### config.mk
export PLATFORM = asap7
export DESIGN_NAME = regfile_sequencer
export DESIGN_NICKNAME = d
export VERILOG_FILES = /design/src/rtl/regfile_sequencer.sv
export SDC_FILE = /design/constraint.sdc
export NUM_CORES = 1
export LEC_CHECK = 0
export ABC_CLOCK_PERIOD_IN_PS = 842
export BUFFER_PORTS_ARGS = -buffer_cell BUFx3_ASAP7_75t_R
export CAP_MARGIN = 20
export CORE_ASPECT_RATIO = 1.4
export CORE_UTILIZATION = 25
export CORNER = BC
export DETAILED_ROUTE_END_ITERATION = 12
export SLEW_MARGIN = 20
export SYNTH_ARGS = -nofsm -noshare
export SYNTH_HDL_FRONTEND = slang
export SYNTH_SLANG_ARGS = --single-unit
### constraint.sdc
# times in ps, capacitances in fF
create_clock -name clk -period 842 [get_ports clk]
set_input_delay 84.2 -clock clk [delete_from_list [all_inputs] [get_ports clk]]
set_output_delay 84.2 -clock clk [all_outputs]
set_load 1 [all_outputs]
### src/rtl/regfile_sequencer.sv
// Four-phase (IDLE/READ/EXEC/WRITE) instruction sequencer driving an external
// register file: one instruction is fetched, read, executed and written back every 4 cycles.
module regfile_sequencer #(
  parameter int b   = 8,
  parameter int N_b = 4
) (
  input  logic           clk,
  input  logic           reset,
  input  logic           instr_valid,
  output logic           instr_ready,
  input  logic [15:0]    instr,
  input  logic [b-1:0]   x,
  input  logic [b-1:0]   y,
  output logic           x_enb,
  output logic           y_enb,
  output logic           z_enb,
  output logic [N_b-1:0] x_sel,
  output logic [N_b-1:0] y_sel,
  output logic [N_b-1:0] z_sel,
  output logic [b-1:0]   z,
  output logic           carry,
  output logic           zero,
  output logic           done,
  output logic           err
);

  typedef enum logic [1:0] {IDLE, READ, EXEC, WRITE} state_t;

  localparam logic [3:0] OP_NOP = 4'd0;
  localparam logic [3:0] OP_MOV = 4'd1;
  localparam logic [3:0] OP_ADD = 4'd2;
  localparam logic [3:0] OP_SUB = 4'd3;
  localparam logic [3:0] OP_AND = 4'd4;
  localparam logic [3:0] OP_OR  = 4'd5;
  localparam logic [3:0] OP_XOR = 4'd6;
  localparam logic [3:0] OP_NOT = 4'd7;
  localparam logic [3:0] OP_LDI = 4'd8;

  state_t         state_r;
  logic [15:0]    instr_r;
  logic [b-1:0]   opa_r;
  logic [b-1:0]   opb_r;
  logic [3:0]     op_s;
  logic [3:0]     in_op_s;
  logic           in_reads_s;
  logic [b:0]     alu_s;
  logic           writes_s;
  logic           arith_s;
  logic           illegal_s;

  assign op_s    = instr_r[15:12];
  assign in_op_s = instr[15:12];
  assign in_reads_s = !((in_op_s == OP_NOP) || (in_op_s == OP_LDI));

  // Result and flag-update decode for the latched instruction.
  always_comb begin
    alu_s     = '0;
    writes_s  = 1'b1;
    arith_s   = 1'b0;
    illegal_s = 1'b0;
    case (op_s)
      OP_NOP: writes_s = 1'b0;
      OP_MOV: alu_s = {1'b0, opa_r};
      OP_ADD: begin
        alu_s   = {1'b0, opa_r} + {1'b0, opb_r};
        arith_s = 1'b1;
      end
      // Bit b of the widened difference is the borrow (A < B unsigned).
      OP_SUB: begin
        alu_s   = {1'b0, opa_r} - {1'b0, opb_r};
        arith_s = 1'b1;
      end
      OP_AND: alu_s = {1'b0, opa_r & opb_r};
      OP_OR:  alu_s = {1'b0, opa_r | opb_r};
      OP_XOR: alu_s = {1'b0, opa_r ^ opb_r};
      OP_NOT: alu_s = {1'b0, ~opa_r};
      OP_LDI: alu_s = (b+1)'(instr_r[7:0]);
      default: begin
        writes_s  = 1'b0;
        illegal_s = 1'b1;
      end
    endcase
  end

  // Sequencer FSM with all outputs registered.
  always_ff @(posedge clk or posedge reset) begin
    if (reset) begin
      state_r     <= IDLE;
      instr_r     <= 16'h0000;
      opa_r       <= '0;
      opb_r       <= '0;
      instr_ready <= 1'b1;
      x_enb       <= 1'b0;
      y_enb       <= 1'b0;
      z_enb       <= 1'b0;
      x_sel       <= '0;
      y_sel       <= '0;
      z_sel       <= '0;
      z           <= '0;
      carry       <= 1'b0;
      zero        <= 1'b0;
      done        <= 1'b0;
      err         <= 1'b0;
    end else begin
      case (state_r)
        IDLE: begin
          z_enb <= 1'b0;
          done  <= 1'b0;
          err   <= 1'b0;
          if (instr_valid) begin
            instr_r     <= instr;
            instr_ready <= 1'b0;
            x_sel       <= N_b'(instr[7:4]);
            y_sel       <= N_b'(instr[3:0]);
            x_enb       <= in_reads_s;
            y_enb       <= in_reads_s;
            state_r     <= READ;
          end
        end
        READ: begin
          opa_r   <= x;
          opb_r   <= y;
          x_enb   <= 1'b0;
          y_enb   <= 1'b0;
          state_r <= EXEC;
        end
        EXEC: begin
          z     <= alu_s[b-1:0];
          z_sel <= N_b'(instr_r[11:8]);
          if (writes_s) begin
            zero <= (alu_s[b-1:0] == '0);
          end
          if (arith_s) begin
            carry <= alu_s[b];
          end
          z_enb   <= writes_s;
          done    <= 1'b1;
          err     <= illegal_s;
          state_r <= WRITE;
        end
        WRITE: begin
          z_enb       <= 1'b0;
          done        <= 1'b0;
          err         <= 1'b0;
          instr_ready <= 1'b1;
          state_r     <= IDLE;
        end
        default: begin
          state_r     <= IDLE;
          instr_ready <= 1'b1;
          x_enb       <= 1'b0;
          y_enb       <= 1'b0;
          z_enb       <= 1'b0;
          done        <= 1'b0;
          err         <= 1'b0;
        end
      endcase
    end
  end

endmodule

### asap7_excerpts/config.mk
# Some lines of asap7/config.mk
# The design's config.mk overrides what is set with ?=.
export DONT_USE_CELLS          = *x1p*_ASAP7* *xp*_ASAP7*
export DONT_USE_CELLS          += SDF* ICG*
export IO_PLACER_H             ?= M4
export IO_PLACER_V             ?= M5
export MIN_ROUTING_LAYER       ?= M2
export MIN_CLK_ROUTING_LAYER   ?= M4
export MAX_ROUTING_LAYER       ?= M7
### asap7_excerpts/tech.lef
# Some lines of asap7/lef/asap7_tech_1x_201209.lef
LAYER M2
  TYPE ROUTING ;
  DIRECTION HORIZONTAL ;
  WIDTH 0.018 ;
  PITCH 0.045 0.036 ;
END M2
LAYER M3
  TYPE ROUTING ;
  DIRECTION VERTICAL ;
  PITCH 0.036 ;
  WIDTH 0.018 ;
END M3
LAYER M4
  TYPE ROUTING ;
  DIRECTION HORIZONTAL ;
  PITCH 0.048 ;
  WIDTH 0.024 ;
END M4
LAYER M5
  TYPE ROUTING ;
  DIRECTION VERTICAL ;
  PITCH 0.048 ;
  WIDTH 0.024 ;
END M5
LAYER M6
  TYPE ROUTING ;
  DIRECTION HORIZONTAL ;
  PITCH 0.064 ;
  WIDTH 0.032 ;
END M6
LAYER M7
  TYPE ROUTING ;
  DIRECTION VERTICAL ;
  PITCH 0.064 ;
  WIDTH 0.032 ;
  TYPE ROUTING ;
  DIRECTION VERTICAL ;
END M7
# Some lines of asap7/lef/asap7sc7p5t_28_R_1x_220121a.lef
SITE asap7sc7p5t
  CLASS CORE ;
  SIZE 0.054 BY 0.270 ;
END asap7sc7p5t
### asap7_excerpts/setRC.tcl
# Some lines of asap7/setRC.tcl
# Resistance in kohm and capacitance in fF, per um of wire. Final timing uses extracted values instead.
set_layer_rc -layer M2 -resistance 4.62311E-02 -capacitance 1.84542E-01
set_layer_rc -layer M3 -resistance 3.63251E-02 -capacitance 1.53955E-01
set_layer_rc -layer M4 -resistance 2.03083E-02 -capacitance 1.89434E-01
set_layer_rc -layer M5 -resistance 1.93005E-02 -capacitance 1.71593E-01
set_layer_rc -layer M6 -resistance 1.18619E-02 -capacitance 1.76146E-01
set_layer_rc -layer M7 -resistance 1.25311E-02 -capacitance 1.47030E-01
set_wire_rc -signal -resistance 3.23151E-02 -capacitance 1.73323E-01
set_wire_rc -clock -resistance 5.13971E-02 -capacitance 1.44549E-01
### asap7_excerpts/cells.lib
/* Excerpt of the cell library that the flow read, with its values unchanged. Cells: for some kinds
   of gate, the type with the most instances after synthesis of run 1. Some cells of the worst setup
   path after synthesis of run 1 are included. Some of that path's arcs have their delay table, in
   full. Where several tables fit an arc's edges, the slowest sets its delay; tables that set no
   delay on this path are left out. All files have the units and conditions of the first. Other
   cells, attributes and tables are omitted. */
/* asap7/lib/NLDM/asap7sc7p5t_AO_RVT_FF_nldm_211120.lib.gz */
library (asap7sc7p5t_AO_RVT_FF_nldm_211120) {
  delay_model : table_lookup;
  capacitive_load_unit (1,ff);
  leakage_power_unit : "1pW";
  time_unit : "1ps";
  voltage_unit : "1V";
  input_threshold_pct_fall : 50;
  input_threshold_pct_rise : 50;
  nom_temperature : 0;
  nom_voltage : 0.77;
  output_threshold_pct_fall : 50;
  output_threshold_pct_rise : 50;
  slew_lower_threshold_pct_fall : 10;
  slew_lower_threshold_pct_rise : 10;
  slew_upper_threshold_pct_fall : 90;
  slew_upper_threshold_pct_rise : 90;
  operating_conditions (PVT_0P77V_0C) {
    process : 1;
    temperature : 0;
    voltage : 0.77;
  }
  lu_table_template (delay_template_7x7_x1) {
    variable_1 : input_net_transition;
    variable_2 : total_output_net_capacitance;
  }
  cell (AO21x1_ASAP7_75t_R) {
    area : 0.08748;
    pin (Y) {
      direction : output;
      function : "(A1 * A2) + (B)";
      timing () {
        related_pin : "B";
        timing_sense : positive_unate;
        timing_type : combinational;
        when : "(!A1 * A2)";
        cell_fall (delay_template_7x7_x1) {
          index_1 ("5, 10, 20, 40, 80, 160, 320");
          index_2 ("0.72, 1.44, 2.88, 5.76, 11.52, 23.04, 46.08");
          values ( \
            "14.9859, 17.1689, 20.9613, 27.8794, 41.2786, 67.9014, 121.083", \
            "16.1007, 18.2854, 22.0666, 28.9953, 42.4014, 69.0261, 122.209", \
            "18.1893, 20.3957, 24.1997, 31.1317, 44.5267, 71.1549, 124.335", \
            "21.4145, 23.7052, 27.5874, 34.5734, 48.0512, 74.688, 127.859", \
            "26.231, 28.6314, 32.6428, 39.769, 53.2913, 80.0352, 133.199", \
            "33.7709, 36.3984, 40.5847, 47.8101, 61.3779, 88.0961, 141.433", \
            "45.2899, 48.1824, 52.787, 60.49, 74.245, 101.124, 154.347" \
          );
        }
      }
    }
    pin (A1) {
      direction : input;
      capacitance : 0.620008;
      rise_capacitance : 0.620008;
      fall_capacitance : 0.611597;
    }
    pin (A2) {
      direction : input;
      capacitance : 0.634173;
      rise_capacitance : 0.634173;
      fall_capacitance : 0.634001;
    }
    pin (B) {
      direction : input;
      capacitance : 0.634463;
      rise_capacitance : 0.626818;
      fall_capacitance : 0.634463;
    }
  }
}
/* asap7/lib/NLDM/asap7sc7p5t_INVBUF_RVT_FF_nldm_220122.lib.gz */
library (asap7sc7p5t_INVBUF_RVT_FF_nldm_211120) {
  cell (INVx1_ASAP7_75t_R) {
    area : 0.04374;
    leakage_power () {
      value : 32.6162;
    }
    pin (Y) {
      direction : output;
      function : "!A";
    }
    pin (A) {
      direction : input;
      capacitance : 0.683716;
      rise_capacitance : 0.683678;
      fall_capacitance : 0.683716;
    }
  }
}
/* asap7/lib/NLDM/asap7sc7p5t_OA_RVT_FF_nldm_211120.lib.gz */
library (asap7sc7p5t_OA_RVT_FF_nldm_211120) {
  lu_table_template (delay_template_7x7_x1) {
    variable_1 : input_net_transition;
    variable_2 : total_output_net_capacitance;
  }
  cell (OA21x2_ASAP7_75t_R) {
    area : 0.10206;
    leakage_power () {
      value : 118.393;
    }
    pin (Y) {
      direction : output;
      function : "(A1 * B) + (A2 * B)";
    }
    pin (A1) {
      direction : input;
      capacitance : 0.618357;
      rise_capacitance : 0.61012;
      fall_capacitance : 0.618357;
    }
    pin (A2) {
      direction : input;
      capacitance : 0.64849;
      rise_capacitance : 0.64849;
      fall_capacitance : 0.648421;
    }
    pin (B) {
      direction : input;
      capacitance : 0.636321;
      rise_capacitance : 0.636321;
      fall_capacitance : 0.629252;
    }
  }
  cell (OA222x2_ASAP7_75t_R) {
    area : 0.17496;
    pin (Y) {
      direction : output;
      function : "(A1 * B1 * C1) + (A1 * B1 * C2) + (A1 * B2 * C1) + (A1 * B2 * C2) + (A2 * B1 * C1) + (A2 * B1 * C2) + (A2 * B2 * C1) + (A2 * B2 * C2)";
      timing () {
        related_pin : "A1";
        timing_sense : positive_unate;
        timing_type : combinational;
        when : "(!A2 * !B1 * B2 * !C1 * C2)";
        cell_rise (delay_template_7x7_x1) {
          index_1 ("5, 10, 20, 40, 80, 160, 320");
          index_2 ("1.44, 2.88, 5.76, 11.52, 23.04, 46.08, 92.16");
          values ( \
            "24.0535, 27.1176, 32.1439, 40.7503, 56.5096, 87.1111, 147.95", \
            "25.2894, 28.3448, 33.3748, 41.9908, 57.7561, 88.357, 149.191", \
            "27.9198, 30.9876, 35.995, 44.6075, 60.3772, 90.9851, 151.827", \
            "33.1932, 36.2736, 41.5138, 49.9868, 65.7881, 96.3837, 157.255", \
            "40.4814, 43.585, 48.6742, 57.4374, 73.4062, 104.042, 164.891", \
            "50.1447, 53.4392, 58.6213, 67.3291, 83.2368, 113.785, 175.074", \
            "62.3514, 66.0027, 71.5919, 80.4553, 96.4712, 126.952, 188.136" \
          );
        }
      }
    }
    pin (A1) {
      direction : input;
      capacitance : 0.652848;
      rise_capacitance : 0.652653;
      fall_capacitance : 0.652848;
    }
    pin (A2) {
      direction : input;
      capacitance : 0.609361;
      rise_capacitance : 0.601483;
      fall_capacitance : 0.609361;
    }
    pin (B1) {
      direction : input;
      capacitance : 0.608128;
      rise_capacitance : 0.608128;
      fall_capacitance : 0.601265;
    }
    pin (B2) {
      direction : input;
      capacitance : 0.56258;
      rise_capacitance : 0.561227;
      fall_capacitance : 0.56258;
    }
    pin (C1) {
      direction : input;
      capacitance : 0.611638;
      rise_capacitance : 0.611638;
      fall_capacitance : 0.604465;
    }
    pin (C2) {
      direction : input;
      capacitance : 0.578249;
      rise_capacitance : 0.577228;
      fall_capacitance : 0.578249;
    }
  }
}
/* asap7/lib/NLDM/asap7sc7p5t_SIMPLE_RVT_FF_nldm_211120.lib.gz */
library (asap7sc7p5t_SIMPLE_RVT_FF_nldm_250407) {
  cell (NAND2x1_ASAP7_75t_R) {
    area : 0.08748;
    cell_leakage_power : 73.0228;
    leakage_power () {
      value : 73.0228;
    }
    pin (Y) {
      direction : output;
      function : "(!A) + (!B)";
    }
    pin (A) {
      direction : input;
      capacitance : 1.07898;
      rise_capacitance : 1.07898;
      fall_capacitance : 1.04531;
    }
    pin (B) {
      direction : input;
      capacitance : 1.08055;
      rise_capacitance : 1.07894;
      fall_capacitance : 1.08055;
    }
  }
}
/* asap7/lib/NLDM/asap7sc7p5t_SEQ_RVT_FF_nldm_220123.lib */
library (asap7sc7p5t_SEQ_RVT_FF_nldm_220123) {
  cell (DFFASRHQNx1_ASAP7_75t_R) {
    area : 0.37908;
    leakage_power () {
      value : 190.671;
    }
    pin (QN) {
      direction : output;
      function : "IQN";
    }
    pin (CLK) {
      direction : input;
      capacitance : 0.503152;
      rise_capacitance : 0.503152;
      fall_capacitance : 0.502958;
    }
    pin (D) {
      direction : input;
      capacitance : 0.623429;
      rise_capacitance : 0.623429;
      fall_capacitance : 0.620511;
    }
    pin (RESETN) {
      direction : input;
      capacitance : 0.802909;
      rise_capacitance : 0.802909;
      fall_capacitance : 0.800303;
    }
    pin (SETN) {
      direction : input;
      capacitance : 1.16446;
      rise_capacitance : 1.16211;
      fall_capacitance : 1.16446;
    }
    ff (IQN,IQNN) {
      clear : "!SETN";
      clocked_on : "CLK";
      next_state : "!D";
      preset : "!RESETN";
    }
  }
}
After elaboration in Yosys (flattened, before gate mapping). Cells that the tools add are included.

$add $sub $neg: 2. Equal/unequal tests: 13. Mux-type cells: 13. Bitwise operators: 4. Reduce and logical (&&, ||, !) cells: 18.

Operators with widths (number): $pmux 9 s8 (1); $eq 4x3->1 const B (4); $pmux 1 s2 (5); $reduce_and 2->1 (5); $add 8x8->9 (1); $reduce_or 9->1 (1); $sub 8x8->9 (1); $and 8x8->8 (1); $eq 4x2->1 const B (2); $eq 4x4->1 const B (2); $logic_not 4->1 (2); $logic_not 8->1 (1); $not 8->8 (1); $or 8x8->8 (1); $pmux 2 s4 (1); $reduce_or 8->1 (1); $xor 8x8->8 (1); $reduce_bool 2->1 (3); $mux 1 (5); $eq 2x2->1 const B (2); $eq 4x1->1 const B (1); $reduce_or 2->1 (2); $eq 2x1->1 const B (1); $logic_not 2->1 (1); 4 further kinds (4).

Register bits: 61. Bits of input ports: 35. Output and inout bits: 28. Word-level logic and storage cells: 65.

Depth between registers and ports, before layout. Gate-level depths: netlist of run 1.

Depth in word-level cells: 5. Depth in mapped cells: 13. Mapped depth without buffers: 12.

Worst setup path before layout of run 1. OpenSTA, ideal clock, no wires.

Path type: reg2reg. Start: register opa_r[1]. End: register zero. Library setup time: 14.9 ps. Arrival: 304.0 ps. Data required time: 827.1 ps. Path slack: 523.1 ps. Cell stages (with the launch flop): 14. Buffers on the path: 1. Period minus slack after synthesis: 318.9 ps. Path through: DFFASRHQNx1 -> BUFx3 -> OA21x2 -> OA211x2 -> AO21x1 -> OR2x2 -> FAx1 -> INVx1 -> OA222x2 -> OA211x2 -> AND4x1 -> AND4x1 -> OA211x2 -> AO32x1.

Word-level cells in the longest chain between the ends: 3. Elaborated cells between the ends (all ways): 8. Those cells by class: add/sub: 2; mux: 1; bitwise: 4; reduce/logical: 1.

Ends and longest elaborated chain: from (decl) (RTL line 41) `logic [b-1:0] opa_r;`; from (signal assigned) (RTL line 90) `opa_r <= '0;`; from (signal assigned) (RTL line 121) `opa_r <= x;`; $sub 8x8->9 (tied with other cells) (RTL line 70) `alu_s = {1'b0, opa_r} - {1'b0, opb_r};`; $pmux 9 s8 (*) (RTL line 61) `case (op_s)`; $logic_not 8->1 (*) (RTL line 131) `zero <= (alu_s[b-1:0] == '0);`; to (signal assigned) (RTL line 131); to (decl) (RTL line 22) `output logic zero,`.

Every way passes the cells marked *; elsewhere a longest branch is shown, timed or not. A chain may end at the register's enable or synchronous reset.

Final worst setup path of run 1.
Start: register instr_r[12]. End: register zero.

Word-level cells in the longest chain between the ends: 4. Elaborated cells between the ends (all ways): 13. Those cells by class: eq/ne: 8; mux: 2; reduce/logical: 3.

Ends and longest elaborated chain: from (decl) (RTL line 40) `logic [15:0] instr_r;`; from (signal assigned) (RTL line 111) `instr_r <= instr;`; parallel branches: the longest is 4 deep, another holds $pmux 9 s8.

Several ways; the timed one is not identified.

The excerpt's cells in the synthesized netlist of run 1.
Cells by type: OA21x2 (number 60, area 6.124 um^2); NAND2x1 (number 56, area 4.899 um^2); DFFASRHQNx1 (number 53, area 20.091 um^2); INVx1 (number 47, area 2.056 um^2); AO21x1 (number 18, area 1.575 um^2); OA222x2 (number 5, area 0.875 um^2); types not in the excerpt (31) (number 181, area 19.873 um^2); all cells (number 420, area 55.491 um^2).

Cell delays on the worst setup path before layout of run 1. OpenSTA, ideal clock, no wires.

Path type: reg2reg. Launch clock arrival: 0.0 ps.

Arc by arc: DFFASRHQNx1 (timing arc CLK->QN, edges rise->fall, slew at the input 0.0 ps, load 0.69 fF, arc delay 34.8 ps, output arrival 34.8 ps); BUFx3 (timing arc A->Y, edges fall->fall, slew at the input 14.2 ps, load 7.78 fF, arc delay 21.1 ps, output arrival 55.9 ps); OA21x2 (timing arc A2->Y, edges fall->fall, slew at the input 16.1 ps, load 0.43 fF, arc delay 18.4 ps, output arrival 74.3 ps); OA211x2 (timing arc B->Y, edges fall->fall, slew at the input 5.7 ps, load 0.63 fF, arc delay 24.2 ps, output arrival 98.5 ps); AO21x1 (timing arc B->Y, edges fall->fall, slew at the input 9.2 ps, load 1.22 fF, arc delay 17.4 ps, output arrival 116.0 ps); OR2x2 (timing arc B->Y, edges fall->fall, slew at the input 9.5 ps, load 2.81 fF, arc delay 19.9 ps, output arrival 135.9 ps); FAx1 (timing arc CI->CON, edges fall->rise, slew at the input 11.4 ps, load 1.92 fF, arc delay 21.8 ps, output arrival 157.7 ps); FAx1 (timing arc CON->SN, edges rise->fall, slew at the input 40.9 ps, load 0.68 fF, arc delay 13.7 ps, output arrival 171.4 ps); INVx1 (timing arc A->Y, edges fall->rise, slew at the input 25.0 ps, load 0.65 fF, arc delay 9.1 ps, output arrival 180.5 ps); OA222x2 (timing arc A1->Y, edges rise->rise, slew at the input 10.7 ps, load 0.45 fF, arc delay 23.4 ps, output arrival 203.9 ps); OA211x2 (timing arc C->Y, edges rise->rise, slew at the input 8.3 ps, load 1.69 fF, arc delay 21.2 ps, output arrival 225.0 ps); AND4x1 (timing arc C->Y, edges rise->rise, slew at the input 11.6 ps, load 0.63 fF, arc delay 21.9 ps, output arrival 246.9 ps); AND4x1 (timing arc D->Y, edges rise->rise, slew at the input 10.0 ps, load 0.45 fF, arc delay 21.0 ps, output arrival 267.9 ps); OA211x2 (timing arc C->Y, edges rise->rise, slew at the input 8.8 ps, load 0.52 fF, arc delay 18.9 ps, output arrival 286.9 ps); AO32x1 (timing arc A3->Y, edges rise->rise, slew at the input 7.5 ps, load 0.62 fF, arc delay 17.1 ps, output arrival 304.0 ps).

Arrival: 304.0 ps. Data required time: 827.1 ps. Path slack: 523.1 ps.

==> flow_summary.toml, run 1 <==
[yosys]
synth-seq-area-share_pct = 36.21
ys_warn_count = 1
ys_ff_latch = 53
syn_area_per_cell_um2 = 0.1321
syn_inst = 420
synth_top_area_share_pct = 36.21
synth_cell_types = 37
synth_area_leaders = "DFFASRHQNx1, OA21x2, NAND2x1"
yosysTopAreaCell = "DFFASRHQNx1"
synth_area_um2 = 55.49

[setup_path]
regToRegSetupSlack_ps = 459
critPathCaptureType = "register"
crit_required_ps = 876
cp_cell_sequence = "NOR2x2 -> AND2x2 -> AO221x1 -> OR2x2 -> FAx1 -> INVx1 -> OA222x2 -> OA211x2 -> AND4x1 -> AND4x1 -> OA211x2 -> AO32x1"
slowest_delay_ps = 90
timing.rr.start = "instr_r[12]"
crit_arrival_ps = 417
crit_path_start = "instr_r[12]"
startpoint_type = "register"
crit_type = "reg2reg"
crit_path_max_fanout = 18
cpMaxStageDelayCell = "DFFASRHQNx1"

[route]
wl_m2_um = 407
first_pass_iters = 4
wl_per_cell_um = 1.929
drtIter0Drc = 86
drc = 0
avgViaCountPerCell = 6.342
ant_nets = 0
vias = 4021
drt_wl_total_mm = 1.223
dr_wl_m3_um = 697
wl_m4_um = 59

[finish]
multi_input_comb_area_um2 = 30.21
final_cell_mix = "BUFx3, OA21x2, NAND2x1"
layout-drive-gt1-share_pct = 39.92
area_delta_synth_final_pct = 16.90
stdcell_count = 634
n_antenna_cell = 0
nNetsFinal = 541
fillerInstances = 1053
register_area_um2 = 20.09
final_common_cell = "BUFx3"

[floorplan]
io_pins = 63
die_w_um = 14.59
rows = 64
start_util_pct = 25.63
core_um2 = 216.5
die_height_um = 19.63
die_area_um2 = 286.4

[sta]
hold_viol = 0
min_period_ps = 383.1
rsz0062_at_grt = "false"
fin_skew_ps = 3.635
finalSetupTns_ps = 0
setup_viol = 0
tightest_slew_ps = 217.7
fmaxAchievable_ghz = 2.611
fin_crit_sh_pct = 45.49
slew_headroom_pct = 31.96
slew_violations = 0
fin_ws_ps = 458.9

[min_path]
holdCritPathClass = "reg2reg"
holdCritStartpoint = "z[6]"

[clock_network]
clock_latency_ps = 47
postCtsHoldBufs = 0
clock_path_buffers = 2
cts_resized = 0
clockRootBuffer = "BUFx4"
clk_pin_slew_ps = 23
ctsHtreeMaxLevel = 2
numCtsBuffers = 5
cts_setup_buffers = 0
cts_sinks = 53
cts_tree = "done"

[status]
status = "complete, no violations"

[global_route]
grt_max_degree = 37
grt_pass1_wl_mm = 1.930
grtUsageTotal_pct = 5.234
first_global_vias = 3775
grt_overflow = 0

[pwr]
ir_drop_uv = 1922
power_density_nw_per_um2 = 12750
cellLeakagePower_nw = 35.33

[place]
placed_cells = 626
place_congestion = 0.5735
place_ws_ps = 466.6
io_buffers = 62
hpwlAfterDp_um = 983.5

[job]
drv_cap = 0
critical path: cells and delay by family, from the launching register on:
| family | cells | cell delay (ps) |
|---|---|---|
| AOI/OAI and AO/OA | 5 | 107 |
| buffers and inverters | 1 | 10 |
| and+or+nand+nor | 5 | 121 |
| adders and majority gates | 1 | 38 |
| DFF | 1 | 90 |
final timing paths:
path / to / cells past startpoint
worst max register to register: zero / 12
min in group asynchronous: z[3] / 2
worst min-delay path: z[6] / 1
max in group asynchronous: instr_ready / 3
worst max-delay path: zero / 12
worst min register to register: z[6] / 1
metrics by stage:
step / total power [W] / util (%) / instance area [µm²] / hold WS, ps
after CTS: 0.0008293 / 29.96 / 64.87 / 39.24
after global routing: 0.0008577 / 29.96 / 64.87 / 39.99
after global placement: 0.0007687 / 29.53 / 63.92 / 38.88
final: 0.0008268 / 29.96 / 64.87 / 38.72
after floorplan: 0.0007122 / - / 57.77 / 37.24
after detailed placement: 0.0007722 / 29.53 / 63.92 / 38.28
cell usage after synthesis (all sizes together):
library cell,number
XNOR2,9
AO221,10
AND4,3
BUF,37
AND5,1
INV,47
XOR2,8
FA,1
OA31,2
OA22,2
AND2,15
OR4,5
AOI21,5
TIEHI,1
DFFASRHQN,53
OR5,1
AND3,9
AO32,4
OA211,14
OA222,5
AOI22,2
OAI21,7
NAND2,56
OAI22,2
OR3,21
OR2,12
NOR3,1
NOR2,5
MAJ,4
OA21,60
AO21,18
where the power goes:
part           internal, W  leakage (nW)  switching [W]   total, W
Combinational     0.000287          28.2       0.000228   0.000515
Clock            0.0000245         0.772      0.0000339  0.0000584
Sequential        0.000168          6.41      0.0000855   0.000254
Total             0.000479          35.3       0.000347   0.000827
flip-flops by register name (all words and copies together), names as in the netlist:
name,flops
err,1
y_sel,3
opb_r,8
z_sel,4
done,1
instr_ready,1
state_r,2
zero,1
z,8
z_enb,1
y_enb,1
instr_r,10
x_sel,3
opa_r,8
carry,1
kinds of logic after synthesis:
logic type / count (synthesis) / share of synthesized area [%]
AO/OA/AOI/OAI: 131 / 26.75
AND/OR/NAND/NOR: 129 / 21.41
buffers and inverters: 84 / 9.275
flip-flops: 53 / 36.21
XOR/XNOR: 17 / 4.966
adder cells (fa/ha/maj): 5 / 1.314
other: 1 / 0.07882
metal layers:
metal / part of all wire, % / global-route usage [%] / vias up
M3: 57 / 12.40 / 190
M2: 33 / 9.825 / 2242
M5: 4.8 / 1.885 / 0
M7: 0 / 0 / -
M1: - / - / 1540
M6: 0 / 0 / 0
M4: 4.8 / 0.9607 / 49
layout make-up:
cell class | instances | share of cell area [%]
flip-flops and latches | 53 | 30.97
clock buffers | 6 | 1.146
repair buffers | 63 | 8.496
inverters | 47 | 3.169
multi-input cells | 282 | 46.57
tie cells | 53 | 3.574
well taps | 128 | 5.754
clock inverters | 2 | 0.3147
Note: power is estimated with default switching activity, not from simulation.
==> run 2, diff against run 1 <==
ABC_CLOCK_PERIOD_IN_PS = 355   (was 842)
clock period = 355 ps   (was 842 ps; I/O delays follow)
==> flow_summary.toml, run 2 (same netlist as run 1, synthesis figures left out) <==
[min_path]
holdCritStartpoint = "instr[14]"
holdCritPathClass = "in2reg"
whs_path_depth = 2

[sta]
fin_skew_ps = 3.931
fin_crit_sh_pct = 94.01
tightest_slew_ps = 179.2
slew_headroom_pct = 44.01
fmaxAchievable_ghz = 2.996
setup_viol = 0
rsz0062_at_grt = "false"
finalSetupTns_ps = 0
min_period_ps = 333.7
hold_viol = 0
slew_violations = 0

[setup_path]
crit_path_start = "instr_r[12]"
crit_type = "reg2reg"
crit_arrival_ps = 369
critPathCaptureType = "register"
startpoint_type = "register"
timing.rr.start = "instr_r[12]"
crit_path_max_fanout = 6
worstRegToRegCells = 12
crit_required_ps = 390

[clock_network]
clock_path_buffers = 2
cts_tree = "done"
clockRootBuffer = "BUFx4"
clock_latency_ps = 46
cts_sinks = 53
clk_pin_slew_ps = 25
numCtsBuffers = 5
ctsHtreeMaxLevel = 2
cts_resized = 0

[global_route]
grt_max_degree = 34
first_global_vias = 4058
grt_pass1_wl_mm = 2.042
grt_overflow = 0
grtUsageTotal_pct = 5.566

[finish]
layout-drive-gt1-share_pct = 43.81
stdcell_count = 669
nNetsFinal = 576
area_delta_synth_final_pct = 21.97
n_antenna_cell = 0
largest-register = "instr_r"
largest_reg_flops = 10
postLayoutCellArea_um2 = 67.68
final_common_cell = "BUFx3"
fillerInstances = 1044
final_cell_mix = "BUFx3, OA21x2, NAND2x1"

[route]
wl_per_cell_um = 1.937
wl_m2_um = 445
ant_nets = 0
drc = 0
avgViaCountPerCell = 6.293
drtIter0Drc = 133
wl_m4_um = 59
vias = 4210
first_pass_iters = 4
dr_wl_m3_um = 728
drt_wl_total_mm = 1.296

[floorplan]
die_w_um = 14.59
rows = 64
io_pins = 63
die_area_um2 = 286.4
die_height_um = 19.63
start_util_pct = 25.63
core_um2 = 216.5

[status]
status = "complete, no violations"

[place]
io_buffers = 62
hpwlAfterDp_mm = 1.033
dpl_cell_area_um2 = 64.97
placed_cells = 638
place_congestion = 0.5676

[pwr]
p_total_w = 0.001986
ir_drop_uv = 5847
cellLeakagePower_nw = 37.07
power_density_nw_per_um2 = 29350

[job]
drv_cap = 0
run 2: area by class of cell:
class	instances	area (µm²)	area share, %
multi-input combinational	282	30.21	44.64
sequential	53	20.09	29.69
timing repair buffer	98	8.238	12.17
tap	128	3.732	5.515
tie	53	2.318	3.425
inverter	47	2.056	3.037
clock inverter	3	0.5249	0.7755
clock buffer	5	0.5103	0.7540
run 2: what timing repair did:
item | in CTS | in global routing
hold buffers | 14 | 9
hold endpoints to repair | 14 | 9
setup buffers | 0 | 0
run 2: routing by layer:
layer | up-vias | share of wire, % | GRT usage [%]
M7 | - | 0 | 0
M6 | 0 | 0 | 0
M5 | 0 | 4.8 | 2.013
M4 | 55 | 4.6 | 1.086
M3 | 191 | 56 | 13.00
M2 | 2355 | 34 | 10.60
M1 | 1609 | - | -
run 2: final timing paths:
path	endpoint	slack, ps
max in group asynchronous	opb_r[4]	254
hold / removal	instr_r[14]	2
setup reg to reg	zero	21
hold reg to reg	z[6]	39
setup / recovery	zero	21
min in group asynchronous	done	29
run 2: critical path, cell delays in order, from the launching register on:
cell	delay [ps]
DFFASRHQNx1	56
NOR2x2	19
AND2x2	25
AO221x1	24
OR2x2	21
FAx1	38
INVx1	11
OA222x2	24
OA211x2	22
AND4x1	22
AND4x1	21
OA211x2	19
AO32x1	17
run 2: where the power goes:
part	leakage (nW)	switching (W)	internal [W]
sequential	6.41	0.000153	0.000399
clock	0.627	0.0000838	0.0000416
combinational	30.0	0.000606	0.000703
total	37.1	0.000843	0.00114
run 2: through the flow:
| stage | util [%] | hold slack (ps) | setup WS [ps] |
|---|---|---|---|
| after detailed placement | 30.01 | 38.78 | 24.69 |
| after CTS | 30.96 | 0.02789 | 21.80 |
| after global placement | 30.01 | 38.71 | 30.01 |
| after floorplan | - | 37.24 | 36.08 |
| after global routing | 31.26 | 0.05849 | 6.958 |
| final | 31.26 | 1.829 | 21.27 |
==> run 3, diff against run 2 <==
ABC_AREA = 1   (was default)
==> flow_summary.toml, run 3 <==
[place]
hpwlAfterDp_mm = 1.017
io_buffers = 62
place_congestion = 0.5743
place_ws_ps = 30.92

[sta]
tightest_slew_ps = 145.3
slew_headroom_pct = 54.58
min_period_ps = 327.0
fin_skew_ps = 3.550
finalSetupTns_ps = 0
slew_violations = 0
setup_viol = 0
fin_ws_ps = 28.00
fin_hold_ws_ps = 4.485
fin_crit_sh_pct = 92.11
hold_viol = 0
fmaxAchievable_ghz = 3.058
rsz0062_at_grt = "false"

[setup_path]
cp_num_buf_inv = 1
cpLargestDelayFamily = "simple AND/OR/NAND/NOR gates"
worstRegToRegCells = 16
critPathCaptureType = "register"
slowest_delay_ps = 63
crit_required_ps = 398
cpMaxStageDelayCell = "DFFASRHQNx1"
cp_cell_sequence = "NOR2x2 -> NAND2x2 -> NAND2x2 -> NAND3x1 -> OAI21x1 -> INVx2 -> FAx1 -> AOI22x1 -> NAND3x1 -> NOR2x1 -> NAND2x1 -> NOR2x1 -> NAND2x1 -> NOR2x1 -> NAND2x1 -> OAI21x1"
crit_cells = 16
crit_arrival_ps = 370
startpoint_type = "register"
crit_type = "reg2reg"
crit_path_max_fanout = 8

[yosys]
syn_area_per_cell_um2 = 0.1263
synth_area_um2 = 57.59
synthMostInstantiatedCell = "NOR2x1"
ys_warn_count = 1
synth_area_leaders = "DFFASRHQNx1, NOR2x1, AO21x1"
syn_inst = 456
ys_ff_latch = 53
synth_cell_types = 38
synth_ff_type = "DFFASRHQNx1"
synth-seq-area-share_pct = 34.89
synth_common_cells = "NOR2x1, INVx1, AO21x1, DFFASRHQNx1, NAND2x1"
yosysTopAreaCell = "DFFASRHQNx1"
async_reset_ff_share_pct = 100.0
synth_top_area_share_pct = 34.89

[route]
ant_nets = 0
first_pass_iters = 4
vias = 4110
drtIter0Drc = 62
wl_per_cell_um = 1.746
drc = 0
avgViaCountPerCell = 5.732
drt_wl_total_mm = 1.252

[finish]
final_core_util_pct = 30.81
largest_reg_flops = 10
final_cell_mix = "BUFx3, NOR2x1, INVx1"
multi_input_comb_area_um2 = 31.78
layout-drive-gt1-share_pct = 26.84
fillerInstances = 1133
final_common_cell = "BUFx3"
nNetsFinal = 620
register_area_um2 = 20.09
largest-register = "instr_r"
area_delta_synth_final_pct = 22.03
n_antenna_cell = 0

[clock_network]
clock_latency_ps = 46
clock_path_buffers = 2
cts_sinks = 53
numCtsBuffers = 5
cts_setup_buffers = 0
cts_tree = "done"
clockRootBuffer = "BUFx4"
ctsHtreeMaxLevel = 2
clk_pin_slew_ps = 23

[floorplan]
die_area_um2 = 295.9
die_height_um = 19.96
start_util_pct = 25.25
io_pins = 63
rows = 66
die_w_um = 14.83
core_um2 = 228.1

[global_route]
grt_overflow = 0
grt_pass1_wl_mm = 2.004
grtUsageTotal_pct = 5.311
grt_max_degree = 54
first_global_vias = 3932

[min_path]
whs_path_depth = 2
holdCritPathClass = "in2reg"

[pwr]
cellLeakagePower_nw = 34.91
power_density_nw_per_um2 = 28540
ir_drop_uv = 4215

[job]
drv_cap = 0

[status]
status = "complete, no violations"
[run 3: logic make-up after synthesis]
group,Yosys count,share of synthesized area [%]
buffers and inverters,102,9.848
XOR/XNOR,8,2.278
adder cells (fa/ha/maj),2,0.5823
flip-flops,53,34.89
AND/OR/NAND/NOR,148,25.85
AO/OA/AOI/OAI,142,26.48
other,1,0.07595
[run 3: repair_timing]
item | 4_1_cts | 5_1_grt
hold buffers | 30 | 2
endpoints found under the hold margin | 30 | 2
gates resized for setup | 0 | 0
[run 3: layout make-up]
class | instances | share of cell area, %
well taps | 132 | 5.477
flip-flops and latches | 53 | 28.59
clock buffers | 6 | 0.8299
repair buffers | 100 | 11.78
clock inverters | 2 | 0.2490
inverters | 71 | 4.544
tie cells | 53 | 3.299
multi-input cells | 300 | 45.23
[run 3: power by group]
part           internal [W]  switching [W]  leakage, nW  total (W)
combinational      0.000573       0.000805         28.3    0.00138
sequential         0.000369       0.000142         6.01   0.000511
clock             0.0000416      0.0000748        0.554   0.000116
[run 3: path summary, 6_finish.rpt]
kind	start	endpoint	slack, ps
worst max-delay path	instr_r[12]	zero	28
worst min-delay path	instr_valid	state_r[0]	4
worst max register to register	instr_r[12]	zero	28
worst min register to register	instr_ready	instr_ready	38
max in group asynchronous	reset	instr_ready	278
min in group asynchronous	reset	z[5]	18
[run 3: per-stage QoR]
step / cells / instance area (µm²) / power (W)
floorplan: 508 / 59.87 / 0.001729
global placement: 677 / 67.18 / 0.001892
detailed placement: 677 / 67.18 / 0.001898
CTS: 715 / 70.13 / 0.002021
global route: 717 / 70.28 / 0.002097
finish: 717 / 70.28 / 0.002006
[run 3: per-layer routing]
layer / wire, µm / track usage [%] / vias to the layer above
M7: 0 / 0 / -
M6: 0 / 0 / 0
M5: 70 / 2.391 / 0
M4: 47 / 0.9302 / 54
M3: 700 / 12.10 / 141
M2: 434 / 10.18 / 2263
M1: - / - / 1652
